--- config.mk ---
export PLATFORM = asap7
export DESIGN_NAME = axi_mst_read_mb_flat
export DESIGN_NICKNAME = d
export VERILOG_FILES = /design/src/rtl/axi_mst_read_mb_if.sv /design/src/rtl/axi_mst_read_mb.sv /design/src/flat_wrapper.sv
export SDC_FILE = /design/constraint.sdc
export NUM_CORES = 2
export LEC_CHECK = 0
export BUFFER_PORTS_ARGS = -buffer_cell BUFx4_ASAP7_75t_R
export CAP_MARGIN = 15
export CORE_MARGIN = 3
export CORE_UTILIZATION = 43
export CORNER = WC
export CTS_BUF_LIST = BUFx4_ASAP7_75t_R BUFx8_ASAP7_75t_R
export DETAILED_ROUTE_END_ITERATION = 10
export PLACE_DENSITY = 0.61
export RECOVER_POWER = 100
export SLEW_MARGIN = 40
export SYNTH_ARGS = -nofsm -noshare
export SYNTH_HDL_FRONTEND = slang
export SYNTH_SLANG_ARGS = --single-unit
--- constraint.sdc ---
# times in ps, capacitances in fF
create_clock -name clk -period 900 [get_ports clk]
set_input_delay 45 -clock clk [delete_from_list [all_inputs] [get_ports clk]]
set_output_delay 45 -clock clk [all_outputs]
set_load 0.5 [all_outputs]
--- src/rtl/axi_mst_read_mb_if.sv ---
// AXI4 read-address/read-data channels plus the AXI-Stream output of the multi-burst read master.
// master modport is the read engine's view; slave is the memory/sink side.
interface axi_mst_read_mb_if #(
   parameter int ID_WIDTH   = 1,
   parameter int DATA_WIDTH = 64
);
   logic [ID_WIDTH-1:0]     m_axi_arid;
   logic [31:0]             m_axi_araddr;
   logic [7:0]              m_axi_arlen;
   logic [2:0]              m_axi_arsize;
   logic [1:0]              m_axi_arburst;
   logic                    m_axi_arlock;
   logic [3:0]              m_axi_arcache;
   logic [2:0]              m_axi_arprot;
   logic [3:0]              m_axi_arregion;
   logic [3:0]              m_axi_arqos;
   logic                    m_axi_arvalid;
   logic                    m_axi_arready;
   logic [ID_WIDTH-1:0]     m_axi_rid;
   logic [DATA_WIDTH-1:0]   m_axi_rdata;
   logic [1:0]              m_axi_rresp;
   logic                    m_axi_rlast;
   logic                    m_axi_rvalid;
   logic                    m_axi_rready;
   logic                    m_axis_tvalid;
   logic [DATA_WIDTH-1:0]   m_axis_tdata;
   logic [DATA_WIDTH/8-1:0] m_axis_tstrb;
   logic                    m_axis_tlast;
   logic                    m_axis_tready;

   modport master (
      output m_axi_arid, m_axi_araddr, m_axi_arlen, m_axi_arsize, m_axi_arburst, m_axi_arlock,
             m_axi_arcache, m_axi_arprot, m_axi_arregion, m_axi_arqos, m_axi_arvalid,
      input  m_axi_arready,
      input  m_axi_rid, m_axi_rdata, m_axi_rresp, m_axi_rlast, m_axi_rvalid,
      output m_axi_rready,
      output m_axis_tvalid, m_axis_tdata, m_axis_tstrb, m_axis_tlast,
      input  m_axis_tready
   );

   modport slave (
      input  m_axi_arid, m_axi_araddr, m_axi_arlen, m_axi_arsize, m_axi_arburst, m_axi_arlock,
             m_axi_arcache, m_axi_arprot, m_axi_arregion, m_axi_arqos, m_axi_arvalid,
      output m_axi_arready,
      output m_axi_rid, m_axi_rdata, m_axi_rresp, m_axi_rlast, m_axi_rvalid,
      input  m_axi_rready,
      input  m_axis_tvalid, m_axis_tdata, m_axis_tstrb, m_axis_tlast,
      output m_axis_tready
   );
endinterface

--- src/rtl/axi_mst_read_mb.sv ---
// Multi-burst AXI4 read master streaming a contiguous region to AXI-Stream; R beat to tvalid in 1 cycle.
// Bursts (<= MAX_BURST, never crossing 4 kB) issue only when FIFO credits cover them; rready = FIFO not full.
module axi_mst_read_mb #(
   parameter int ID_WIDTH   = 1,
   parameter int DATA_WIDTH = 64,
   parameter int MAX_BURST  = 16,
   parameter int FIFO_DEPTH = 32
) (
   input  logic               clk,
   input  logic               rstn,
   axi_mst_read_mb_if.master  bus,
   input  logic               START_REG,
   input  logic [31:0]        ADDR_REG,
   input  logic [31:0]        LENGTH_REG,
   output logic               RIDLE_REG,
   output logic               RDONE_REG,
   output logic               RERR_REG
);
   localparam int BPB = DATA_WIDTH / 8;
   localparam int BSH = $clog2(BPB);
   localparam int AW  = $clog2(FIFO_DEPTH);
   localparam int CW  = AW + 1;

   typedef enum logic [2:0] {S_INIT, S_IDLE, S_LOAD, S_ISSUE, S_DRAIN, S_END} state_t;
   state_t state_q, state_d;

   logic [31:0]     addr_q, rem_q, length_q, rx_cnt_q;
   logic [31:0]     addr_d, rem_d;
   logic [8:0]      len_q, len_d;
   logic [CW-1:0]   credits_q;
   logic            rerr_q;
   logic            ar_hs, r_hs, pop, last_flag;

   logic [DATA_WIDTH:0] mem [FIFO_DEPTH];
   logic [DATA_WIDTH:0] head;
   logic [AW-1:0]       wr_ptr_q, rd_ptr_q;
   logic [CW-1:0]       cnt_q;
   logic                fifo_full, fifo_empty;
   logic                unused_r;

   // min(remaining, MAX_BURST, beats left before the next 4 kB boundary)
   function automatic logic [8:0] burst_len(input logic [11:0] off, input logic [31:0] rem);
      logic [12:0] room;
      room = 13'((14'd4096 - {2'b00, off}) >> BSH);
      if (rem <= 32'(MAX_BURST) && rem <= {19'd0, room}) return rem[8:0];
      else if (13'(MAX_BURST) <= room)                    return 9'(MAX_BURST);
      else                                                 return room[8:0];
   endfunction

   assign fifo_full  = (cnt_q == CW'(FIFO_DEPTH));
   assign fifo_empty = (cnt_q == '0);
   assign ar_hs      = bus.m_axi_arvalid & bus.m_axi_arready;
   assign r_hs       = bus.m_axi_rvalid & bus.m_axi_rready;
   assign pop        = bus.m_axis_tvalid & bus.m_axis_tready;
   assign last_flag  = (rx_cnt_q == length_q - 32'd1);

   always_comb begin
      state_d = state_q;
      case (state_q)
         S_INIT:  state_d = S_IDLE;
         S_IDLE:  if (START_REG) state_d = S_LOAD;
         S_LOAD:  state_d = (LENGTH_REG == 32'd0) ? S_DRAIN : S_ISSUE;
         S_ISSUE: if (ar_hs && rem_q == {23'd0, len_q}) state_d = S_DRAIN;
         S_DRAIN: if (rx_cnt_q == length_q && fifo_empty) state_d = S_END;
         S_END:   if (!START_REG) state_d = S_IDLE;
         default: state_d = S_INIT;
      endcase
   end

   always_comb begin
      addr_d = addr_q;
      rem_d  = rem_q;
      if (state_q == S_LOAD) begin
         addr_d = ADDR_REG & ~32'(BPB - 1);
         rem_d  = LENGTH_REG;
      end else if (ar_hs) begin
         addr_d = addr_q + ({23'd0, len_q} << BSH);
         rem_d  = rem_q - {23'd0, len_q};
      end
   end

   // the next burst length is precomputed so it is a register while arvalid is up
   assign len_d = burst_len(addr_d[11:0], rem_d);

   always_ff @(posedge clk) begin
      if (!rstn) begin
         state_q   <= S_INIT;
         addr_q    <= '0;
         rem_q     <= '0;
         len_q     <= 9'd1;
         length_q  <= '0;
         rx_cnt_q  <= '0;
         credits_q <= CW'(FIFO_DEPTH);
         rerr_q    <= 1'b0;
         wr_ptr_q  <= '0;
         rd_ptr_q  <= '0;
         cnt_q     <= '0;
      end else begin
         state_q <= state_d;
         addr_q  <= addr_d;
         rem_q   <= rem_d;
         if (state_q == S_LOAD || ar_hs) len_q <= len_d;
         if (state_q == S_LOAD) begin
            length_q  <= LENGTH_REG;
            rx_cnt_q  <= '0;
            rerr_q    <= 1'b0;
            credits_q <= CW'(FIFO_DEPTH);
         end else begin
            if (r_hs) begin
               rx_cnt_q <= rx_cnt_q + 32'd1;
               if (bus.m_axi_rresp != 2'b00) rerr_q <= 1'b1;
            end
            credits_q <= credits_q - (ar_hs ? CW'(len_q) : CW'(0)) + CW'(pop);
         end
         if (r_hs) wr_ptr_q <= wr_ptr_q + AW'(1);
         if (pop)  rd_ptr_q <= rd_ptr_q + AW'(1);
         cnt_q <= cnt_q + CW'(r_hs) - CW'(pop);
      end
   end

   always_ff @(posedge clk) begin
      if (r_hs) mem[wr_ptr_q] <= {last_flag, bus.m_axi_rdata};
   end

   assign head = mem[rd_ptr_q];

   assign bus.m_axi_arid     = '0;
   assign bus.m_axi_araddr   = addr_q;
   assign bus.m_axi_arlen    = 8'(len_q - 9'd1);
   assign bus.m_axi_arsize   = 3'(BSH);
   assign bus.m_axi_arburst  = 2'b01;
   assign bus.m_axi_arlock   = 1'b0;
   assign bus.m_axi_arcache  = 4'b0000;
   assign bus.m_axi_arprot   = 3'b010;
   assign bus.m_axi_arregion = 4'd0;
   assign bus.m_axi_arqos    = 4'd0;
   // credits only grow while a burst waits, so arvalid cannot drop before arready
   assign bus.m_axi_arvalid  = (state_q == S_ISSUE) && (credits_q >= CW'(len_q));
   assign bus.m_axi_rready   = ~fifo_full;

   assign bus.m_axis_tvalid  = ~fifo_empty;
   assign bus.m_axis_tdata   = head[DATA_WIDTH-1:0];
   assign bus.m_axis_tlast   = head[DATA_WIDTH] & ~fifo_empty;
   assign bus.m_axis_tstrb   = '1;

   // beat sequencing relies on the local count, not on rid/rlast
   assign unused_r = ^{bus.m_axi_rid, bus.m_axi_rlast};

   assign RIDLE_REG = (state_q == S_IDLE);
   assign RDONE_REG = (state_q == S_END);
   assign RERR_REG  = rerr_q;
endmodule

--- src/flat_wrapper.sv ---
// flat-port wrapper written by rule: the top's interface ports become plain ports
module axi_mst_read_mb_flat 
#(
   parameter int ID_WIDTH   = 1,
   parameter int DATA_WIDTH = 64,
   parameter int MAX_BURST  = 16,
   parameter int FIFO_DEPTH = 32
)
  (clk, rstn, START_REG, ADDR_REG, LENGTH_REG, RIDLE_REG, RDONE_REG, RERR_REG, bus_m_axi_arid, bus_m_axi_araddr, bus_m_axi_arlen, bus_m_axi_arsize, bus_m_axi_arburst, bus_m_axi_arlock, bus_m_axi_arcache, bus_m_axi_arprot, bus_m_axi_arregion, bus_m_axi_arqos, bus_m_axi_arvalid, bus_m_axi_arready, bus_m_axi_rid, bus_m_axi_rdata, bus_m_axi_rresp, bus_m_axi_rlast, bus_m_axi_rvalid, bus_m_axi_rready, bus_m_axis_tvalid, bus_m_axis_tdata, bus_m_axis_tstrb, bus_m_axis_tlast, bus_m_axis_tready);
  axi_mst_read_mb_if #(.ID_WIDTH(ID_WIDTH), .DATA_WIDTH(DATA_WIDTH)) bus_i ();
  input  logic clk;
  input  logic rstn;
  input  logic START_REG;
  input  logic [31:0] ADDR_REG;
  input  logic [31:0] LENGTH_REG;
  output logic RIDLE_REG;
  output logic RDONE_REG;
  output logic RERR_REG;
  output wire logic [$bits(bus_i.m_axi_arid)-1:0] bus_m_axi_arid;
  output wire logic [$bits(bus_i.m_axi_araddr)-1:0] bus_m_axi_araddr;
  output wire logic [$bits(bus_i.m_axi_arlen)-1:0] bus_m_axi_arlen;
  output wire logic [$bits(bus_i.m_axi_arsize)-1:0] bus_m_axi_arsize;
  output wire logic [$bits(bus_i.m_axi_arburst)-1:0] bus_m_axi_arburst;
  output wire logic [$bits(bus_i.m_axi_arlock)-1:0] bus_m_axi_arlock;
  output wire logic [$bits(bus_i.m_axi_arcache)-1:0] bus_m_axi_arcache;
  output wire logic [$bits(bus_i.m_axi_arprot)-1:0] bus_m_axi_arprot;
  output wire logic [$bits(bus_i.m_axi_arregion)-1:0] bus_m_axi_arregion;
  output wire logic [$bits(bus_i.m_axi_arqos)-1:0] bus_m_axi_arqos;
  output wire logic [$bits(bus_i.m_axi_arvalid)-1:0] bus_m_axi_arvalid;
  input wire logic [$bits(bus_i.m_axi_arready)-1:0] bus_m_axi_arready;
  input wire logic [$bits(bus_i.m_axi_rid)-1:0] bus_m_axi_rid;
  input wire logic [$bits(bus_i.m_axi_rdata)-1:0] bus_m_axi_rdata;
  input wire logic [$bits(bus_i.m_axi_rresp)-1:0] bus_m_axi_rresp;
  input wire logic [$bits(bus_i.m_axi_rlast)-1:0] bus_m_axi_rlast;
  input wire logic [$bits(bus_i.m_axi_rvalid)-1:0] bus_m_axi_rvalid;
  output wire logic [$bits(bus_i.m_axi_rready)-1:0] bus_m_axi_rready;
  output wire logic [$bits(bus_i.m_axis_tvalid)-1:0] bus_m_axis_tvalid;
  output wire logic [$bits(bus_i.m_axis_tdata)-1:0] bus_m_axis_tdata;
  output wire logic [$bits(bus_i.m_axis_tstrb)-1:0] bus_m_axis_tstrb;
  output wire logic [$bits(bus_i.m_axis_tlast)-1:0] bus_m_axis_tlast;
  input wire logic [$bits(bus_i.m_axis_tready)-1:0] bus_m_axis_tready;
  assign bus_m_axi_arid = bus_i.m_axi_arid;
  assign bus_m_axi_araddr = bus_i.m_axi_araddr;
  assign bus_m_axi_arlen = bus_i.m_axi_arlen;
  assign bus_m_axi_arsize = bus_i.m_axi_arsize;
  assign bus_m_axi_arburst = bus_i.m_axi_arburst;
  assign bus_m_axi_arlock = bus_i.m_axi_arlock;
  assign bus_m_axi_arcache = bus_i.m_axi_arcache;
  assign bus_m_axi_arprot = bus_i.m_axi_arprot;
  assign bus_m_axi_arregion = bus_i.m_axi_arregion;
  assign bus_m_axi_arqos = bus_i.m_axi_arqos;
  assign bus_m_axi_arvalid = bus_i.m_axi_arvalid;
  assign bus_i.m_axi_arready = bus_m_axi_arready;
  assign bus_i.m_axi_rid = bus_m_axi_rid;
  assign bus_i.m_axi_rdata = bus_m_axi_rdata;
  assign bus_i.m_axi_rresp = bus_m_axi_rresp;
  assign bus_i.m_axi_rlast = bus_m_axi_rlast;
  assign bus_i.m_axi_rvalid = bus_m_axi_rvalid;
  assign bus_m_axi_rready = bus_i.m_axi_rready;
  assign bus_m_axis_tvalid = bus_i.m_axis_tvalid;
  assign bus_m_axis_tdata = bus_i.m_axis_tdata;
  assign bus_m_axis_tstrb = bus_i.m_axis_tstrb;
  assign bus_m_axis_tlast = bus_i.m_axis_tlast;
  assign bus_i.m_axis_tready = bus_m_axis_tready;
  axi_mst_read_mb #(.ID_WIDTH(ID_WIDTH), .DATA_WIDTH(DATA_WIDTH), .MAX_BURST(MAX_BURST), .FIFO_DEPTH(FIFO_DEPTH)) u_core (.clk(clk), .rstn(rstn), .bus(bus_i), .START_REG(START_REG), .ADDR_REG(ADDR_REG), .LENGTH_REG(LENGTH_REG), .RIDLE_REG(RIDLE_REG), .RDONE_REG(RDONE_REG), .RERR_REG(RERR_REG));
endmodule
Yosys cells after proc, flatten, opt, wreduce, memory -nomap -nowiden
Memories as Yosys holds them, arrays and structs flattened. A register that Yosys moved wholly into a read port is not among the register bits.
Cells that the tools add are included.
- flip-flop bits (word level): 163
- RAM bits: 2080
- word-level logic and storage cells: 79
- memories kept: 1
- memories (name ; words ; width ; rd ports ; clocked after memory_dff ; write ports ; RTL line ; text):
    u_core.mem ; 32 ; 65 ; 1 ; 1 ; 1 ; axi_mst_read_mb.sv:34 ; logic [DATA_WIDTH:0] mem [FIFO_DEPTH];
- add/subtract/negate cells: 12
- magnitude comparators: 4
- eq/ne operators: 13
- multiplexer cells: 17
- bitwise gates (word level): 7
- reductions and logical operators: 13
- operators by type and width (operator ; count):
    32-bit 2-to-1 mux ; 4
    32-bit equality test ; 2
    32-bit by 1-bit adder with 32-bit output (second input constant) ; 1
    32-bit by 12-bit adder with 32-bit output ; 1
    32-bit by 9-bit equality test with 1-bit output ; 1
    32-bit by 11-bit less-or-equal comparator with 1-bit output ; 1
    32-bit by 5-bit less-or-equal comparator with 1-bit output (second input constant) ; 1
    32-bit logical NOT ; 1
    32-bit by 1-bit subtractor with 32-bit output (second input constant) ; 1
    32-bit by 9-bit subtractor with 32-bit output ; 1
    9-bit 2-to-1 mux ; 2
    3-bit case mux with 6 select lines ; 1
    3-bit 2-to-1 mux ; 5
    13-bit by 12-bit subtractor with 14-bit output (first input constant) ; 1
    6-bit by 1-bit adder with 6-bit output ; 2
    5-bit by 11-bit less-or-equal comparator with 1-bit output (first input constant) ; 1
    5-bit by 1-bit adder with 5-bit output (second input constant) ; 2
    5-bit 2-to-1 mux ; 2
    8-bit by 1-bit subtractor with 8-bit output (second input constant) ; 1
    3-bit by 2-bit equality test with 1-bit output (second input constant) ; 2
    3-bit equality test (second input constant) ; 2
    6-bit equality test (second input constant) ; 1
    6-bit >= comparator ; 1
    6-bit logical NOT ; 1
    other kinds (16) ; 28

Logic depth before layout (Yosys ltp)
- word-level depth: 9
- depth in mapped cells: 19
- depth with buffers taken out: 17

Worst setup path before layout
OpenSTA, ideal clock, no wires.
- path kind: flip-flop to flip-flop
- from: register u_core.len_q[1]
- to: register u_core.addr_q[31], in the netlist u_core.bus.m_axi_araddr[31]
- data arrival time: 989.6 ps
- setup slack: -98.7 ps
- stages on the path, launching flop included: 19
- buffers on the path: 1
- clock period less this slack: 998.7 ps
- path through: DFFHQNx1 -> BUFx2 -> INVx2 -> FAx1 -> INVx1 -> FAx1 -> MAJx2 -> MAJx2 -> OR5x1 -> OR4x1 -> OR3x1 -> OR3x1 -> OR3x1 -> OR3x1 -> OR3x1 -> OR3x1 -> OA21x2 -> OA21x2 -> OA21x2
- longest elaborated chain between the ends: 4
- elaborated cells on any way between the ends: 7
- ends and longest elaborated chain (item ; RTL line ; text):
    start, declared ; axi_mst_read_mb.sv:29 ; logic [8:0] len_q, len_d;
    start signal, assigned ; axi_mst_read_mb.sv:102 ; if (state_q == S_LOAD || ar_hs) len_q <= len_d;
    branches (longest 4 deep; another with 32-bit by 12-bit adder with 32-bit output) ; - ;
    end signal, assigned ; axi_mst_read_mb.sv:100 ; addr_q <= addr_d;
    end, declared ; axi_mst_read_mb.sv:27 ; logic [31:0] addr_q, rem_q, length_q, rx_cnt_q;
Parallel ways; which one is timed is not known. The select of a mux whose other input is x is not followed.
A chain may end at the register's enable or synchronous reset.

Final worst setup path
- from: register u_core.len_q[0]
- to: register u_core.len_q[2]
- longest elaborated chain between the ends: 9
- elaborated cells on any way between the ends: 17
- ends and longest elaborated chain (item):
    branches (longest 9 deep; another with 32-bit by 12-bit adder with 32-bit output)
Parallel ways; which one is timed is not known. The select of a mux whose other input is x is not followed.

==> run metrics <==
share of layout cells above drive strength 1=0.277; Crit path required time=1083 ps; Syn. warnings=1; nets=13,100; failing checks=max-slew violations, negative setup slack; I/O pins=279; fmax=1100 MHz; Core Footprint=3570 um2; Num CTS Buffers=293; HP Class=in2reg; DRT Pass-1 Iters=4; TritonCTS clock tree=built; drt initial violations=2,324; Max Cap Violations=0; Rel. slew slack=-0.421; Avg Synthesized Cell Area=0.125 um2; die height=66.0 um; # H-tree levels=5; Total Power=7320 uW; Worst Max-Slew Pin Slew=455 ps; Overall Global Routing Usage=0.101; Hold Fails Final Rpt=0; Final TNS setup=-43.0 ps; power share of the sequential group=0.400; status=finished with violations; fin area=1690 um2; Congestion Overflow GR=0; crit end category=flip-flop; Chip Width=66.0 um; clock buffer depth=4; placed instance count=12,600; largest net degree at the start of global routing=85; Cell Area, Synth=1550 um2; port bufs=243; top cells by area, synth=DFFHQNx1 (42%), AO21x1 (23%), NOR2x1 (12%), AND2x2 (7.1%), BUFx2 (5.7%); row cnt=221; sequential area share after synthesis=0.423; number of global-route vias before repair=99,400; worst-path fanout max=9; vias per cell=7.98; pwr/cell area=4320 nW/um2; Static Leakage=24.1 uW; Post-Layout Cell Count=13,800; worst setup margin=-12.0 ps; antenna-violating nets left=0; first-pass GRT wire length=56.8 mm; pins over their slew limit=284; clock sink total=2,244; clock skew=15.1 ps; P_sw=2090 uW; number of synthesized register bits=2,244; RSZ-0062 raised after global routing=true; worst path arrival time=1095 ps; via count=110,000; FFs w/ async S/R, synth=0; minimum clock period after layout=912 ps; clock network fraction of design power=0.284; DRC=0; Synth top area share=0.423; post-synth top area cell=DFFHQNx1; Peak VDD IR=2.47 mV; Worst-path clk slew=22 ps; placed instance area=1560 um2; Most used DFF post-synth=DFFHQNx1; die area=4350 um2; Switching Fraction=0.285; Antenna diodes=0; internal cell power=5210 uW; gpl congestion=0.573; WL per Instance=2.78 um; startpoint types=flip-flop; critical path type=reg2reg; endpoints failing setup=5; Yosys cell types=40; cells after synthesis=12,400; initial core utilization=0.433; Final HPWL DP=23.8 mm; Tcrit/Tclk final=1.01; P&R area growth vs syn=9.53%; Comb power frac=0.316; Routed Wire Length=38.5 mm; Clock Latency Late Sink=187 ps; Root Driver=BUFx8
-- cell type report --
class                           count  area [um2]
Tie cell                           30        1.31
Clock inverter                     42        3.25
Multi-Input combinational cell   8751         794
Timing Repair Buffer             1477         138
Tap cell                          665        19.4
Clock buffer                      460        73.6
Fill cell                       17500        1880
Inverter                          179        8.44
Sequential cell                  2244         654
Timing Repair inverter              1      0.0875
-- placed cells by master (no fill, tap or decap), types with 14 or more instances in the layout --
master	Yosys	routed
BUFx8	0	371
AND2x2	1248	1245
OAI21x1	84	84
DFFHQNx1	2244	2239
OA21x2	184	184
BUFx2	1218	964
TIELOx1	1	18
AO32x1	16	16
XOR2x2	22	22
AOI21x1	140	140
BUFx4	0	339
BUFx6f	0	145
INVx2	6	28
NAND2x1	152	152
AND5x1	23	22
BUFx16f	0	25
OR2x2	28	28
BUFx5	0	18
OR3x1	129	129
INVx1	173	166
AO21x1	4116	4115
BUFx3	10	38
AND3x1	232	232
NOR2x1	2060	2059
OR5x1	14	14
XNOR2x2	102	102
OA211x2	42	42
AND4x1	53	53
OR4x1	39	39
-- cell usage after synthesis, types with 14 or more instances --
cell type	number
OR5x1	14
BUFx2	1218
DFFHQNx1	2244
OA21x2	184
AND4x1	53
AND3x1	232
AND5x1	23
INVx1	173
OR2x2	28
NOR2x1	2060
XOR2x2	22
AND2x2	1248
AOI21x1	140
XNOR2x2	102
AO21x1	4116
OAI21x1	84
OR3x1	129
NAND2x1	152
AO32x1	16
OA211x2	42
OR4x1	39
-- critical path, cell delays in order (launching register included) --
cell and delay (ps):
DFFHQNx1 99, BUFx2 42, BUFx2 31, AO211x2 37, AO211x2 48, AND5x2 82, BUFx2 62, AND5x1 68
XNOR2x2 55, AO21x1 38, OR4x1 61, OR5x1 75, OR4x1 82, OR4x1 67, OA211x2 55
-- stage by stage --
| stage | hold slack [ps] | worst slack (ps) | util |
|---|---|---|---|
| finish | 20.4 | -12.0 | 0.474 |
| floorplan | 57.7 | -71.2 | - |
| CTS | 0.189 | -14.7 | 0.468 |
| global placement | 95.5 | -13.6 | 0.432 |
| detailed placement | 96.8 | -18.9 | 0.436 |
| global route | -0.693 | -31.6 | 0.474 |
-- layer usage --
metal	wire, um	track usage
M7	0	0
M6	0	0
M5	834	0.0161
M4	3470	0.0190
M3	18700	0.208
M2	15500	0.244
-- cells by family (layout without fill, tap and decap cells) --
logic type / Yosys count / count (layout) / share of synthesized area
AOI/OAI and AO/OA: 4625 / 4625 / 0.271
adders and majority gates: 17 / 17 / 0.00182
other: 2 / 30 / 0.0000566
buffers and inverters: 1407 / 2159 / 0.0631
and+or+nand+nor: 3985 / 3985 / 0.227
xor gates and xnor gates: 124 / 124 / 0.0129
DFF: 2244 / 2244 / 0.423
-- registers in the layout, summed over array words and instances (netlist names), 3 cells and up, named ones only --
signal,cells
u_core.state_q,3
u_core.len_q,5
u_core.rd_ptr_q,5
u_core.rx_cnt_q,32
u_core.wr_ptr_q,5
u_core.bus.m_axi_araddr,32
u_core.cnt_q,6
u_core.length_q,32
u_core.mem,2080
u_core.credits_q,6
u_core.rem_q,32
-- worst paths after layout --
check                                         from            endpoint  slack (ps)  depth (start not counted)
worst max-delay path               u_core.len_q[0]     u_core.len_q[2]         -12                         14
worst min-delay path            bus_m_axi_rdata[8]    u_core.mem[4][8]          20                          6
worst max register to register     u_core.len_q[0]     u_core.len_q[2]         -12                         14
worst min register to register  u_core.rx_cnt_q[9]  u_core.rx_cnt_q[9]          97                          1
-- what timing repair did --
action,4_1_cts,5_1_grt
pin swaps,15,18
hold buffers,484,84
setup buffers,13,20
gates cloned,1,9
setup endpoints to repair,71,81
hold endpoints to repair,2177,436
gates resized for setup,35,38
-- power by group through the flow --
stage               registers (uW)  logic, uW  clock network [uW]
CTS                           2930       2270                2100
floorplan                     2980       1790                   0
detailed placement            3010       2180                   0
global route                  2940       2430                2180
global placement              3000       2150                   0
finish                        2930       2320                2080
Power figures use the tool's default switching activity.
